==> config.mk <==
export PLATFORM = asap7
export DESIGN_NAME = alu_arbiter
export DESIGN_NICKNAME = d
export VERILOG_FILES = /design/src/rtl/alu_pkg.sv /design/src/rtl/alu.sv /design/src/rtl/alu_arbiter.sv
export SDC_FILE = /design/constraint.sdc
export NUM_CORES = 1
export LEC_CHECK = 0
export BUFFER_PORTS_ARGS = -buffer_cell BUFx2_ASAP7_75t_R
export CAP_MARGIN = 20
export CELL_PAD_IN_SITES_DETAIL_PLACEMENT = 0
export CELL_PAD_IN_SITES_GLOBAL_PLACEMENT = 1
export CORE_MARGIN = 3
export CORE_UTILIZATION = 40
export CORNER = TC
export DETAILED_ROUTE_END_ITERATION = 8
export MAX_ROUTING_LAYER = M5
export PLACE_DENSITY_LB_ADDON = 0.1
export SLEW_MARGIN = 10
export SYNTH_ARGS = -nofsm -noshare
export SYNTH_HDL_FRONTEND = slang
export SYNTH_SLANG_ARGS = --single-unit
export TNS_END_PERCENT = 10
==> constraint.sdc <==
# times in ps, capacitances in fF
create_clock -name clk -period 755 [get_ports clk]
set_input_delay 0 -clock clk [delete_from_list [all_inputs] [get_ports clk]]
set_output_delay 0 -clock clk [all_outputs]
set_load 2 [all_outputs]
==> src/rtl/alu_pkg.sv <==
// Shared ALU definitions: op-code constants, arbiter FSM encoding, round-robin index helper.
// Latency: none (package only).
// Backpressure: not applicable.
package alu_pkg;

  // ALU op codes
  localparam logic [3:0] OP_AND = 4'b0000;
  localparam logic [3:0] OP_OR  = 4'b0001;
  localparam logic [3:0] OP_ADD = 4'b0010;
  localparam logic [3:0] OP_SLT = 4'b0100;
  localparam logic [3:0] OP_XOR = 4'b0101;
  localparam logic [3:0] OP_SUB = 4'b0110;
  localparam logic [3:0] OP_SLL = 4'b1001;
  localparam logic [3:0] OP_SRA = 4'b1010;

  // Arbiter FSM: IDLE holds nothing, HOLD presents a result
  typedef enum logic {
    ST_IDLE = 1'b0,
    ST_HOLD = 1'b1
  } arb_state_t;

  // (base + off) mod n for requester indices, with base < n and off < n
  function automatic logic [2:0] rr_idx(input logic [2:0] base,
                                        input int unsigned off,
                                        input int unsigned n);
    int unsigned s;
    s = int'(base) + off;
    if (s >= n) s = s - n;
    return 3'(s);
  endfunction

endpackage

==> src/rtl/alu.sv <==
// Combinational ALU: logic, add/sub, signed compare and shifts; illegal ops flag an error.
// Latency: 0 cycles (pure combinational).
// Backpressure: none; the caller registers the outputs.
module alu
  import alu_pkg::*;
#(
  parameter int WIDTH = 32
) (
  input  logic [3:0]       op,
  input  logic [WIDTH-1:0] a,
  input  logic [WIDTH-1:0] b,
  output logic [WIDTH-1:0] result,
  output logic             zero,
  output logic             err
);

  // Operation select; shift amount is the low 5 bits of operand 2
  always_comb begin
    result = '0;
    err    = 1'b0;
    unique case (op)
      OP_AND: result = a & b;
      OP_OR:  result = a | b;
      OP_ADD: result = a + b;
      OP_XOR: result = a ^ b;
      OP_SUB: result = a - b;
      OP_SLT: result = {{(WIDTH-1){1'b0}}, ($signed(a) < $signed(b))};
      OP_SLL: result = a << b[4:0];
      OP_SRA: result = $signed(a) >>> b[4:0];
      default: begin
        result = '0;
        err    = 1'b1;
      end
    endcase
    zero = (result == '0);
  end

endmodule

==> src/rtl/alu_arbiter.sv <==
// Round-robin arbiter sharing one ALU between NREQ requesters; optional per-requester
// accept counters under ALU_ARBITER_STATS_EN. Latency: 1 cycle accept-to-rsp_valid.
// Backpressure: no grant while a result is held and rsp_ready=0; drain+accept same cycle keeps 1 op/cycle.
module alu_arbiter
  import alu_pkg::*;
#(
  parameter int NREQ  = 4,
  parameter int WIDTH = 32
) (
  input  logic                  clk,
  input  logic                  rst_n,
  input  logic [NREQ-1:0]       req_valid,
  output logic [NREQ-1:0]       req_ready,
  input  logic [4*NREQ-1:0]     req_op,
  input  logic [WIDTH*NREQ-1:0] req_a,
  input  logic [WIDTH*NREQ-1:0] req_b,
  output logic                  rsp_valid,
  input  logic                  rsp_ready,
  output logic [2:0]            rsp_id,
  output logic [WIDTH-1:0]      rsp_result,
  output logic                  rsp_zero,
  output logic                  rsp_err
`ifdef ALU_ARBITER_STATS_EN
  ,
  output logic [16*NREQ-1:0]    grant_cnt
`endif
);

  arb_state_t       state_q, state_d;
  logic [2:0]       ptr_q, ptr_d;
  logic [2:0]       id_q, id_d;
  logic [WIDTH-1:0] result_q, result_d;
  logic             zero_q, zero_d;
  logic             err_q, err_d;

  logic             can_accept;
  logic             gnt_vld;
  logic [2:0]       gnt_idx;
  logic [2:0]       cand;
  logic [3:0]       sel_op;
  logic [WIDTH-1:0] sel_a, sel_b;
  logic [WIDTH-1:0] alu_result;
  logic             alu_zero, alu_err;

  // Round-robin search from ptr; no grant during reset or while a held result is not draining
  always_comb begin
    can_accept = (state_q == ST_IDLE) || rsp_ready;
    gnt_vld    = 1'b0;
    gnt_idx    = '0;
    cand       = '0;
    for (int k = 0; k < NREQ; k++) begin
      cand = rr_idx(ptr_q, k, NREQ);
      if (!gnt_vld && req_valid[cand]) begin
        gnt_vld = 1'b1;
        gnt_idx = cand;
      end
    end
    if (!can_accept || !rst_n) gnt_vld = 1'b0;
    req_ready = gnt_vld ? ({{(NREQ-1){1'b0}}, 1'b1} << gnt_idx) : '0;
  end

  // Operand mux feeding the shared ALU from the granted requester
  always_comb begin
    sel_op = req_op[4*int'(gnt_idx) +: 4];
    sel_a  = req_a[WIDTH*int'(gnt_idx) +: WIDTH];
    sel_b  = req_b[WIDTH*int'(gnt_idx) +: WIDTH];
  end

  alu #(.WIDTH(WIDTH)) u_alu (
    .op     (sel_op),
    .a      (sel_a),
    .b      (sel_b),
    .result (alu_result),
    .zero   (alu_zero),
    .err    (alu_err)
  );

  // Next-state: capture on grant, fall to IDLE on drain without a new grant
  always_comb begin
    state_d  = state_q;
    ptr_d    = ptr_q;
    id_d     = id_q;
    result_d = result_q;
    zero_d   = zero_q;
    err_d    = err_q;
    if (gnt_vld) begin
      state_d  = ST_HOLD;
      ptr_d    = rr_idx(gnt_idx, 1, NREQ);
      id_d     = gnt_idx;
      result_d = alu_result;
      zero_d   = alu_zero;
      err_d    = alu_err;
    end else if (state_q == ST_HOLD && rsp_ready) begin
      state_d = ST_IDLE;
    end
  end

  // FSM and response registers; reset drops any held result
  always_ff @(posedge clk) begin
    if (!rst_n) begin
      state_q  <= ST_IDLE;
      ptr_q    <= '0;
      id_q     <= '0;
      result_q <= '0;
      zero_q   <= 1'b0;
      err_q    <= 1'b0;
    end else begin
      state_q  <= state_d;
      ptr_q    <= ptr_d;
      id_q     <= id_d;
      result_q <= result_d;
      zero_q   <= zero_d;
      err_q    <= err_d;
    end
  end

  assign rsp_valid  = (state_q == ST_HOLD);
  assign rsp_id     = id_q;
  assign rsp_result = result_q;
  assign rsp_zero   = zero_q;
  assign rsp_err    = err_q;

`ifdef ALU_ARBITER_STATS_EN
  logic [15:0] cnt_q [NREQ];
  logic [15:0] cnt_d [NREQ];

  // Saturating per-requester accept counters
  always_comb begin
    for (int i = 0; i < NREQ; i++) begin
      cnt_d[i] = cnt_q[i];
      if (gnt_vld && gnt_idx == 3'(i) && cnt_q[i] != 16'hFFFF) cnt_d[i] = cnt_q[i] + 16'd1;
    end
  end

  // Counter registers
  always_ff @(posedge clk) begin
    for (int i = 0; i < NREQ; i++) begin
      if (!rst_n) cnt_q[i] <= '0;
      else        cnt_q[i] <= cnt_d[i];
    end
  end

  // Flatten counters onto the output bus
  always_comb begin
    grant_cnt = '0;
    for (int i = 0; i < NREQ; i++) grant_cnt[16*i +: 16] = cnt_q[i];
  end
`endif

endmodule

==> qor.csv, run 1 <==
stage;metric;value;unit
yosys;yosysWarnings;1;
run_status;violations;setup timing;
detailed_routing;ant_nets;0;
yosys;synthesis.nets;2649;
clocking;ctsLongestPathBuffers;2;
grt;grt_pass1_wl;14400;µm
place;place.gp.congestion;0.790;
setup_path;crit_path_cell_trace;INVx1, AO21x1, AO221x2, BUFx6f, AND3x1, OR4x1, BUFx6f, AND2x2, OR4x1, AO21x1, OA31x2, OA22x2, AOI221x1, AND5x1, AND5x1, AND5x1, AO21x2;
yosys;async_flop_share;0;%
setup_path;max_stage_delay;61;ps
setup_path;cpMaxStageDelayCell;DFFHQNx1;
pwr;powerDensity;6840;mW/mm²
clocking;cts_tree;done;
run_status;status;complete, but fails checks;
cells_and_area;seq_area;11.7;µm²
setup_path;cp_common_cell;AND5x1;
yosys;post_synth_inst_count;2368;
detailed_routing;drc;0;
cells_and_area;layout_commonest_cell;AND3x1;
die;die_w;30.5;µm
setup_path;worstPathRequired;794;ps
place;io_buffers;320;
detailed_routing;wl_per_cell;3.73;µm
clocking;clkLatencyLatePin;48;ps
sta;max_freq;1.32;GHz
sta;timing.final.ws_setup;-2.56;ps
die;coreArea;588;µm²
place;post-place-ws;20.8;ps
clocking;cts_inserted_buffers;5;
clocking;cts_root_buffer;BUFx8;
detailed_routing;vias;25800;
place;postPlaceCellArea;266;µm²
clocking;clkSinkCount;40;
detailed_routing;highest_layer;M5;
cells_and_area;layout-drive-gt1-share;39.6;%
sta;hold_violations;0;
yosys;synthesis.area;241;µm²
cells_and_area;final_cell_area;268;µm²
detailed_routing;detail_route.vias_per_cell;9.22;
yosys;synth.avg_cell_area;0.102;µm²
sta;min_period;758;ps
pwr;p_leak;0.224;µW
cells_and_area;fillCellCount;3342;
cells_and_area;antennaDiodeCount;0;
sta;drv_slew;0;
die;dieArea;931;µm²
clocking;htreeDepth;2;
yosys;synth_ff_type;DFFHQNx1;
yosys;ys_ff_latch;40;
sta;fin_crit_sh;100;%
place;place_hpwl;8840;µm
sta;slew_headroom;55.0;%
detailed_routing;wl_m2;3650;µm
yosys;synth_seq_area_share;4.85;%
setup_path;arrival;797;ps
cells_and_area;syn2layout_area_growth;11.3;%
grt;grt-ovfl-total;0;
setup_path;path_max_fanout;54;
grt;grt_pass1_vias;21700;
die;die_y;30.5;µm
sta;fin_skew;1.77;ps
detailed_routing;drt_iter0_drc;869;
clocking;clk_pin_slew;17;ps
job;maxCapViolations;0;
yosys;synth_cell_types;52;
cells_and_area;mostFrequentLayoutCells;AND3x1 (359), BUFx2 (323), OR3x1 (212);
sta;rsz0062_at_grt;false;
die;pin_count;321;
setup_path;critPathLaunchType;register;
pwr;peakVddDrop;0.00144;V
grt;grt_max_degree;74;
die;initial_utilization;40.9;%
detailed_routing;postRouteWirelength;10500;µm
sta;worst_slew_pin_slew;144;ps
die;num_rows;89;
grt;track_usage;16.3;%
cells_and_area;multiInputGateArea;204;µm²
detailed_routing;firstDrtPassIters;7;
detailed_routing;wl_m4;1740;µm
detailed_routing;m3WireLength;4540;µm
setup_path;path_class;register to register;
sta;setup_violations;1;
hold_path;hold_path.class;input port to register;
cells_and_area;nNetsFinal;2906;
setup_path;worstSetupEndpointType;register;
## Yosys cell counts (5+ instances only)
library cell | n | area share (%)
AND2x2 | 201 | 7.3
AND3x1 | 361 | 13
AND4x1 | 72 | 3.1
AND5x1 | 15 | 0.73
AO211x2 | 8 | 0.78
AO21x1 | 162 | 5.9
AO221x1 | 25 | 1.5
AO222x2 | 7 | 0.51
AO22x1 | 18 | 0.98
AO31x2 | 7 | 0.68
AO32x1 | 23 | 1.1
AO33x2 | 38 | 2.3
AOI211x1 | 20 | 1.5
AOI21x1 | 56 | 2.7
AOI221x1 | 16 | 1.4
AOI22x1 | 26 | 1.6
BUFx2 | 154 | 4.7
BUFx3 | 40 | 1.5
BUFx4f | 8 | 0.39
BUFx6f | 10 | 0.61
DFFHQNx1 | 40 | 4.8
INVx1 | 188 | 3.4
MAJx2 | 50 | 2.7
NAND2x1 | 144 | 5.2
NAND3x1 | 12 | 0.80
NOR2x1 | 36 | 1.3
NOR3x1 | 5 | 0.33
OA211x2 | 52 | 2.5
OA21x2 | 54 | 2.3
OA31x2 | 9 | 0.82
OAI21x1 | 66 | 3.2
OR2x2 | 24 | 0.87
OR3x1 | 212 | 7.7
OR4x1 | 84 | 3.6
XNOR2x2 | 90 | 6.0
## flip-flops by register name, indices dropped and copies added, names as in the netlist
name        flops
ptr_q           2
rsp_err         1
rsp_id          3
rsp_result     32
rsp_valid       1
rsp_zero        1
## worst paths after layout
check,cells past startpoint,end,slack [ps],from
worst max-delay path,17,rsp_zero,-3,ptr_q[1]
worst min-delay path,3,rsp_result[0],2,rst_n
worst max register to register,17,rsp_zero,-3,ptr_q[1]
worst min register to register,1,rsp_id[0],55,rsp_id[0]
## worst max-delay path: cells and delay by family (launching register included)
family	cells	cell delay, ps
buf+inv	3	100
flops	1	61
simple gates	7	313
compound gates	7	225
## metrics by stage
stage	utilization, %	setup TNS [ps]	instances	total power (µW)	hold WS [ps]
after floorplan	-	0	2368	1440	3.09
after global placement	45.2	0	2790	1740	37.6
after detailed placement	45.2	0	2790	1740	37.5
after CTS	45.4	0	2801	1800	3.16
after global routing	45.5	0	2804	1870	4.09
final	45.5	-2.56	2804	1830	2.23
## cells by family (layout without fill, tap and decap cells)
| logic type | after synthesis | in the layout | synth area share, % |
|---|---|---|---|
| buf+inv | 402 | 660 | 10.6 |
| flops | 40 | 40 | 4.85 |
| compound gates | 600 | 600 | 30.5 |
| simple gates | 1179 | 1179 | 44.8 |
| xor+xnor | 95 | 95 | 6.34 |
| fa+ha+maj | 52 | 52 | 2.90 |
## where the power goes
part | leakage (µW) | switching [µW] | total [µW] | internal [µW]
Sequential | 0.00901 | 9.70 | 105 | 95.4
Combinational | 0.214 | 935 | 1680 | 741
Clock | 0.00153 | 23.5 | 49.9 | 26.4
## area by class of cell
class / count / share of cell area [%]
repair buffers: 462 / 14.1
multi-input cells: 1926 / 76.1
flip-flops and latches: 40 / 4.36
well taps: 178 / 1.94
inverters: 190 / 3.12
clock inverters: 2 / 0.0654
clock buffers: 6 / 0.370
## routing by layer
metal | track usage (%) | vias to the layer above
M1 | - | 9261
M2 | 27.3 | 13900
M3 | 23.4 | 2393
M4 | 7.21 | 308
M5 | 3.56 | 0
M6 | - | 0
M7 | - | -
## timing repair
item	CTS	global route
hold endpoints to repair	1	0
resized for setup	0	7
hold buffers	3	0
setup buffers	0	2
endpoints found under the setup margin	0	1
Note: power is estimated with default switching activity, not from simulation.
==> run 2: changes to the inputs <==
ABC_AREA = 1   (was not set)
==> run 2 against run 1 <==
- the run now ends clean
- non-clock buffer count rose by 53
- wire length increased by 15%
- via count rose by 7.5%
- highest routed layer unchanged
- core utilization rose by 0.89 points
- die area increased by 18%
- clock-buffer cell count unchanged
- worst hold slack gained 5.6 ps
- synthesized cell count is 26% higher
- first-iteration DRC count fell by 67%
- flip-flop and latch count unchanged
- critical path depth rose by 8
==> qor.csv, run 2 <==
stage;metric;value;unit
run_status;status;completed;
cells_and_area;layout-drive-gt1-share;22.8;%
yosys;netlist_top_cells_count;AOI21x1 (536), NAND2x1 (493), OAI21x1 (491);
setup_path;path_max_fanout;47;
yosys;synth_xor_area_share;2.94;%
sta;worst_slew_pin_slew;195;ps
cells_and_area;seq_area;11.7;µm²
setup_path;arrival;790;ps
detailed_routing;firstDrtPassIters;4;
yosys;post_synth_inst_count;2986;
yosys;synth_top_area_cell;AOI21x1;
sta;fin_skew;5.86;ps
hold_path;min-delay-start;rsp_ready;
sta;setup_violations;0;
yosys;synthesis.nets;3267;
setup_path;path_class;register to register;
yosys;synth_seq_area_share;3.95;%
sta;rsz0062_at_grt;false;
yosys;synth_ff_type;DFFHQNx1;
cells_and_area;nNetsFinal;3636;
cells_and_area;fillCellCount;4205;
sta;timing.final.ws_setup;3.90;ps
die;num_rows;99;
yosys;yosysMostFrequentCell;AOI21x1;
setup_path;reg2reg_to;rsp_zero;
clocking;ctsLongestPathBuffers;2;
yosys;synth_cell_types;37;
cells_and_area;mostFrequentLayoutCells;AOI21x1 (536), OAI21x1 (491), NAND2x1 (477);
setup_path;cpMaxStageDelayCell;DFFHQNx1;
yosys;synth.avg_cell_area;0.0988;µm²
place;place_hpwl;10600;µm
yosys;synth_compound_gate_area_share;46.5;%
detailed_routing;drc;0;
cells_and_area;syn2layout_area_growth;14.0;%
yosys;synth_comb_area_leader;compound AO/OA/AOI/OAI gates;
grt;track_usage;16.3;%
yosys;yosysTopAreaCellShare;21.2;%
sta;max_freq;1.33;GHz
clocking;htreeDepth;2;
setup_path;critPathLaunchType;register;
place;io_buffers;320;
cells_and_area;largest_register_ff_count;32;
detailed_routing;drt_iter0_drc;291;
sta;hold_violations;0;
yosys;synth_fa_ha_area_share;0.227;%
setup_path;max_stage_delay;69;ps
die;initial_utilization;40.7;%
grt;grt_max_degree;67;
clocking;cts_root_buffer;BUFx8;
setup_path;worstSetupEndpointType;register;
clocking;clkLatencyLatePin;55;ps
die;die_w;33.2;µm
sta;fin_crit_sh;99.5;%
yosys;async_flop_share;0;%
setup_path;worstPathRequired;794;ps
yosys;yosysWarnings;1;
sta;tns;0;ps
clocking;clkSinkCount;40;
grt;grt_pass1_vias;24400;
yosys;synthesis.area;295;µm²
cells_and_area;multiInputGateArea;252;µm²
die;die_y;33.2;µm
place;place.gp.congestion;0.787;
die;pin_count;321;
sta;min_period;751;ps
setup_path;cp_common_cell;NAND2x1;
yosys;yosys.area_share.simple;35.3;%
sta;slew_headroom;39.1;%
hold_path;hold_path.class;input port to register;
job;maxCapViolations;0;
sta;fin_hold_ws;7.85;ps
clocking;cts_tree;done;
hold_path;holdPathEnd;rsp_valid;
grt;grt-ovfl-total;0;
die;dieArea;0.00110;mm²
clocking;clk_pin_slew;22;ps
cells_and_area;antennaDiodeCount;0;
detailed_routing;postRouteWirelength;12000;µm
detailed_routing;ant_nets;0;
setup_path;r2r_setup_slack;4;ps
detailed_routing;detail_route.vias_per_cell;7.71;
setup_path;r2r_cells;25;
sta;drv_slew;0;
die;coreArea;725;µm²
yosys;synth_area_leaders;AOI21x1 (21%), OAI21x1 (19%), NAND2x1 (15%);
yosys;ys_ff_latch;40;
place;post-place-ws;3.69;ps
grt;grt_pass1_wl;16600;µm
clocking;cts_inserted_buffers;5;
hold_path;hold_depth;5;
setup_path;reg2reg_from;ptr_q[0];
detailed_routing;wl_per_cell;3.34;µm
cells_and_area;layout_commonest_cell;AOI21x1;
detailed_routing;vias;27800;
## run 2: layout make-up
type	count	area share, %
repair buffers	515	13.4
clock inverters	2	0.0564
inverters	426	5.62
flip-flops and latches	40	3.47
clock buffers	6	0.390
multi-input cells	2367	74.9
well taps	248	2.15
## run 2: cell families after synthesis
kind of cell	count (synthesis)
buf+inv	579
fa+ha+maj	4
flops	40
compound gates	1178
simple gates	1131
xor+xnor	54
## run 2: per-stage QoR
step | utilization [%] | cell area, µm² | cells
6_report | 46.4 | 336 | 3604
5_1_grt | 46.4 | 336 | 3604
4_1_cts | 45.4 | 329 | 3550
3_5_place_dp | 45.2 | 327 | 3538
3_3_place_gp | 45.2 | 327 | 3538
2_1_floorplan | - | 295 | 2986
## run 2: worst max-delay path by stage
| stage | start | to | slack [ps] | cells past startpoint |
|---|---|---|---|---|
| 2_1_floorplan | ptr_q[0] | rsp_zero | 9 | 30 |
| 3_3_place_gp | ptr_q[0] | rsp_zero | 14 | 28 |
| 3_5_place_dp | ptr_q[0] | rsp_zero | 4 | 28 |
| 4_1_cts | ptr_q[0] | rsp_zero | 2 | 24 |
| 5_1_grt | ptr_q[0] | rsp_zero | 0.2 | 29 |
| 6_report | ptr_q[0] | rsp_zero | 4 | 25 |
## run 2: metal layers
metal	track usage, %	up-vias	wire length (µm)
M1	-	10400	-
M2	26.8	15300	4350
M3	23.8	1852	5410
M4	7.48	226	1780
M5	3.04	0	488
M6	-	0	0
M7	-	-	0
## run 2: what timing repair did
item	CTS	global route
resized for setup	1	54
hold buffers	4	0
endpoints found under the setup margin	1	2
endpoints found under the hold margin	1	0
gates cloned	0	3
setup buffers	0	51
pin swaps	0	18
## run 2: critical path, delay by kind of cell, from the launching register on
kind	cells	cell delay (ps)
AND/OR/NAND/NOR	11	216
buffers and inverters	3	108
flip-flops	1	69
AO/OA/AOI/OAI	11	254
Power of run 2 is left out: the tool's default activity adds up to more than one toggle a clock period on the data nets, which glitch-free logic cannot reach.
==> run 3: changes to the inputs <==
CTS_BUF_LIST = BUFx2_ASAP7_75t_R   (was not set)
clock period = 940 ps   (was 755 ps; I/O delays follow)
==> run 3 against run 2 <==
- worst setup slack improved by 52 ps
- sequential share of layout area increased by 0.19 points
- die area unchanged
- final cell count decreased by 3.7%
- core utilization decreased by 2.4 points
- clock skew increased by 4.4 ps
- clock-buffer cell count decreased by 1
- first-iteration DRC count increased by 54%
- register-to-register slack improved by 52 ps
- via count decreased by 1.4%
- worst hold slack improved by 3.5 ps
- flip-flop and latch count unchanged
- critical path type unchanged
- largest cell class unchanged
- highest routed layer unchanged
==> qor.csv, run 3 (synthesis gave the netlist of run 2 again) <==
stage;metric;value;unit
place;place_hpwl;10600;µm
detailed_routing;m3WireLength;5390;µm
cells_and_area;final_core_util;44.0;%
clocking;clk_pin_slew;54;ps
detailed_routing;detail_route.vias_per_cell;7.89;
sta;setup_violations;0;
cells_and_area;nNetsFinal;3503;
die;die_y;33.2;µm
die;dieArea;0.00110;mm²
sta;fin_crit_sh;94.0;%
sta;drv_slew;0;
cells_and_area;mostFrequentLayoutCells;AOI21x1 (536), NAND2x1 (493), OAI21x1 (491);
sta;worst_slew_pin_slew;273;ps
clocking;cts_root_buffer;BUFx2;
detailed_routing;wl_m2;4380;µm
cells_and_area;layout_commonest_cell;AOI21x1;
detailed_routing;wl_m4;1900;µm
die;num_rows;99;
cells_and_area;syn2layout_area_growth;8.13;%
cells_and_area;antennaDiodeCount;0;
die;pin_count;321;
detailed_routing;wl_per_cell;3.48;µm
detailed_routing;vias;27400;
detailed_routing;postRouteWirelength;12100;µm
cells_and_area;layout-drive-gt1-share;19.0;%
grt;grt_pass1_vias;24000;
clocking;cts_tree;done;
clocking;htreeDepth;2;
sta;rsz0062_at_grt;false;
detailed_routing;drt_iter0_drc;449;
setup_path;path_class;register to register;
cells_and_area;largest_register_ff_count;32;
clocking;cts_setup_buffers;0;
cells_and_area;fillCellCount;4167;
clocking;clkSinkCount;40;
die;die_w;33.2;µm
place;io_buffers;320;
hold_path;hold_path.class;input port to register;
sta;tns;0;ps
sta;hold_violations;0;
run_status;status;completed;
grt;grt-ovfl-total;0;
sta;slew_headroom;14.6;%
setup_path;path_max_fanout;74;
detailed_routing;highest_layer;M5;
hold_path;min-delay-start;rst_n;
place;place.gp.congestion;0.775;
setup_path;cpMaxStageDelayCell;DFFHQNx2;
setup_path;reg2reg_from;ptr_q[0];
setup_path;max_stage_delay;104;ps
detailed_routing;drc;0;
die;initial_utilization;40.7;%
setup_path;cp-startpoint;ptr_q[0];
clocking;cts_inserted_buffers;5;
detailed_routing;firstDrtPassIters;4;
setup_path;critPathLaunchType;register;
clocking;ctsLongestPathBuffers;2;
sta;max_freq;1.13;GHz
cells_and_area;seq_area;11.7;µm²
sta;min_period;884;ps
job;maxCapViolations;0;
cells_and_area;multiInputGateArea;251;µm²
grt;grt_max_degree;75;
sta;fin_skew;10.3;ps
die;coreArea;725;µm²
detailed_routing;ant_nets;0;
setup_path;arrival;946;ps
setup_path;worstPathRequired;1003;ps
setup_path;cp_common_cell;NAND2x1;
grt;grt_pass1_wl;16700;µm
setup_path;worstSetupEndpointType;register;
clocking;clkLatencyLatePin;67;ps
grt;track_usage;16.4;%
run 3: cell types whose count changed in the layout (fill, tap and decap cells not counted), sizes merged:
cell | previous run | this run
BUF | 521 | 387
INV | 428 | 429
run 3: layout make-up:
cell class / count / area share (%)
Clock buffer: 5 / 0.114
Sequential cell: 40 / 3.66
Inverter: 426 / 5.91
Timing Repair Buffer: 382 / 9.38
Tap cell: 248 / 2.27
Clock inverter: 3 / 0.0868
Multi-Input combinational cell: 2367 / 78.6
run 3: repair_timing:
item,4_1_cts,5_1_grt
hold endpoints to repair,2,0
hold buffers,7,0
setup endpoints to repair,0,1
gates resized for setup,0,1
run 3: metal layers:
metal / global-route usage, % / vias up
M1: - / 10200
M2: 27.7 / 15000
M3: 23.9 / 1981
M4: 7.59 / 223
M5: 2.58 / 0
M6: - / 0
M7: - / -
run 3: critical path: cells and delay by family (launching register included):
family	cells	cell delay, ps
and+or+nand+nor	11	263
buffers and inverters	3	120
adders and majority gates	1	32
DFF	1	104
AOI/OAI and AO/OA	10	268
run 3: worst paths after layout:
| check | endpoint | depth (start not counted) | slack (ps) |
|---|---|---|---|
| hold reg to reg | rsp_err | 1 | 53 |
| hold / removal | rsp_valid | 6 | 11 |
| setup reg to reg | rsp_zero | 25 | 56 |
| setup / recovery | rsp_zero | 25 | 56 |
run 3: per-stage QoR:
| step | setup WS [ps] | area (µm²) | hold slack (ps) | cells |
|---|---|---|---|---|
| 2_1_floorplan | 194 | 295 | 3.09 | 2986 |
| 3_3_place_gp | 81.5 | 317 | 24.2 | 3453 |
| 3_5_place_dp | 70.8 | 318 | 24.9 | 3454 |
| 4_1_cts | 56.9 | 319 | 6.82 | 3469 |
| 5_1_grt | 25.0 | 319 | 7.78 | 3471 |
| 6_report | 56.4 | 319 | 11.4 | 3471 |
Power of run 3 is left out for the same reason.
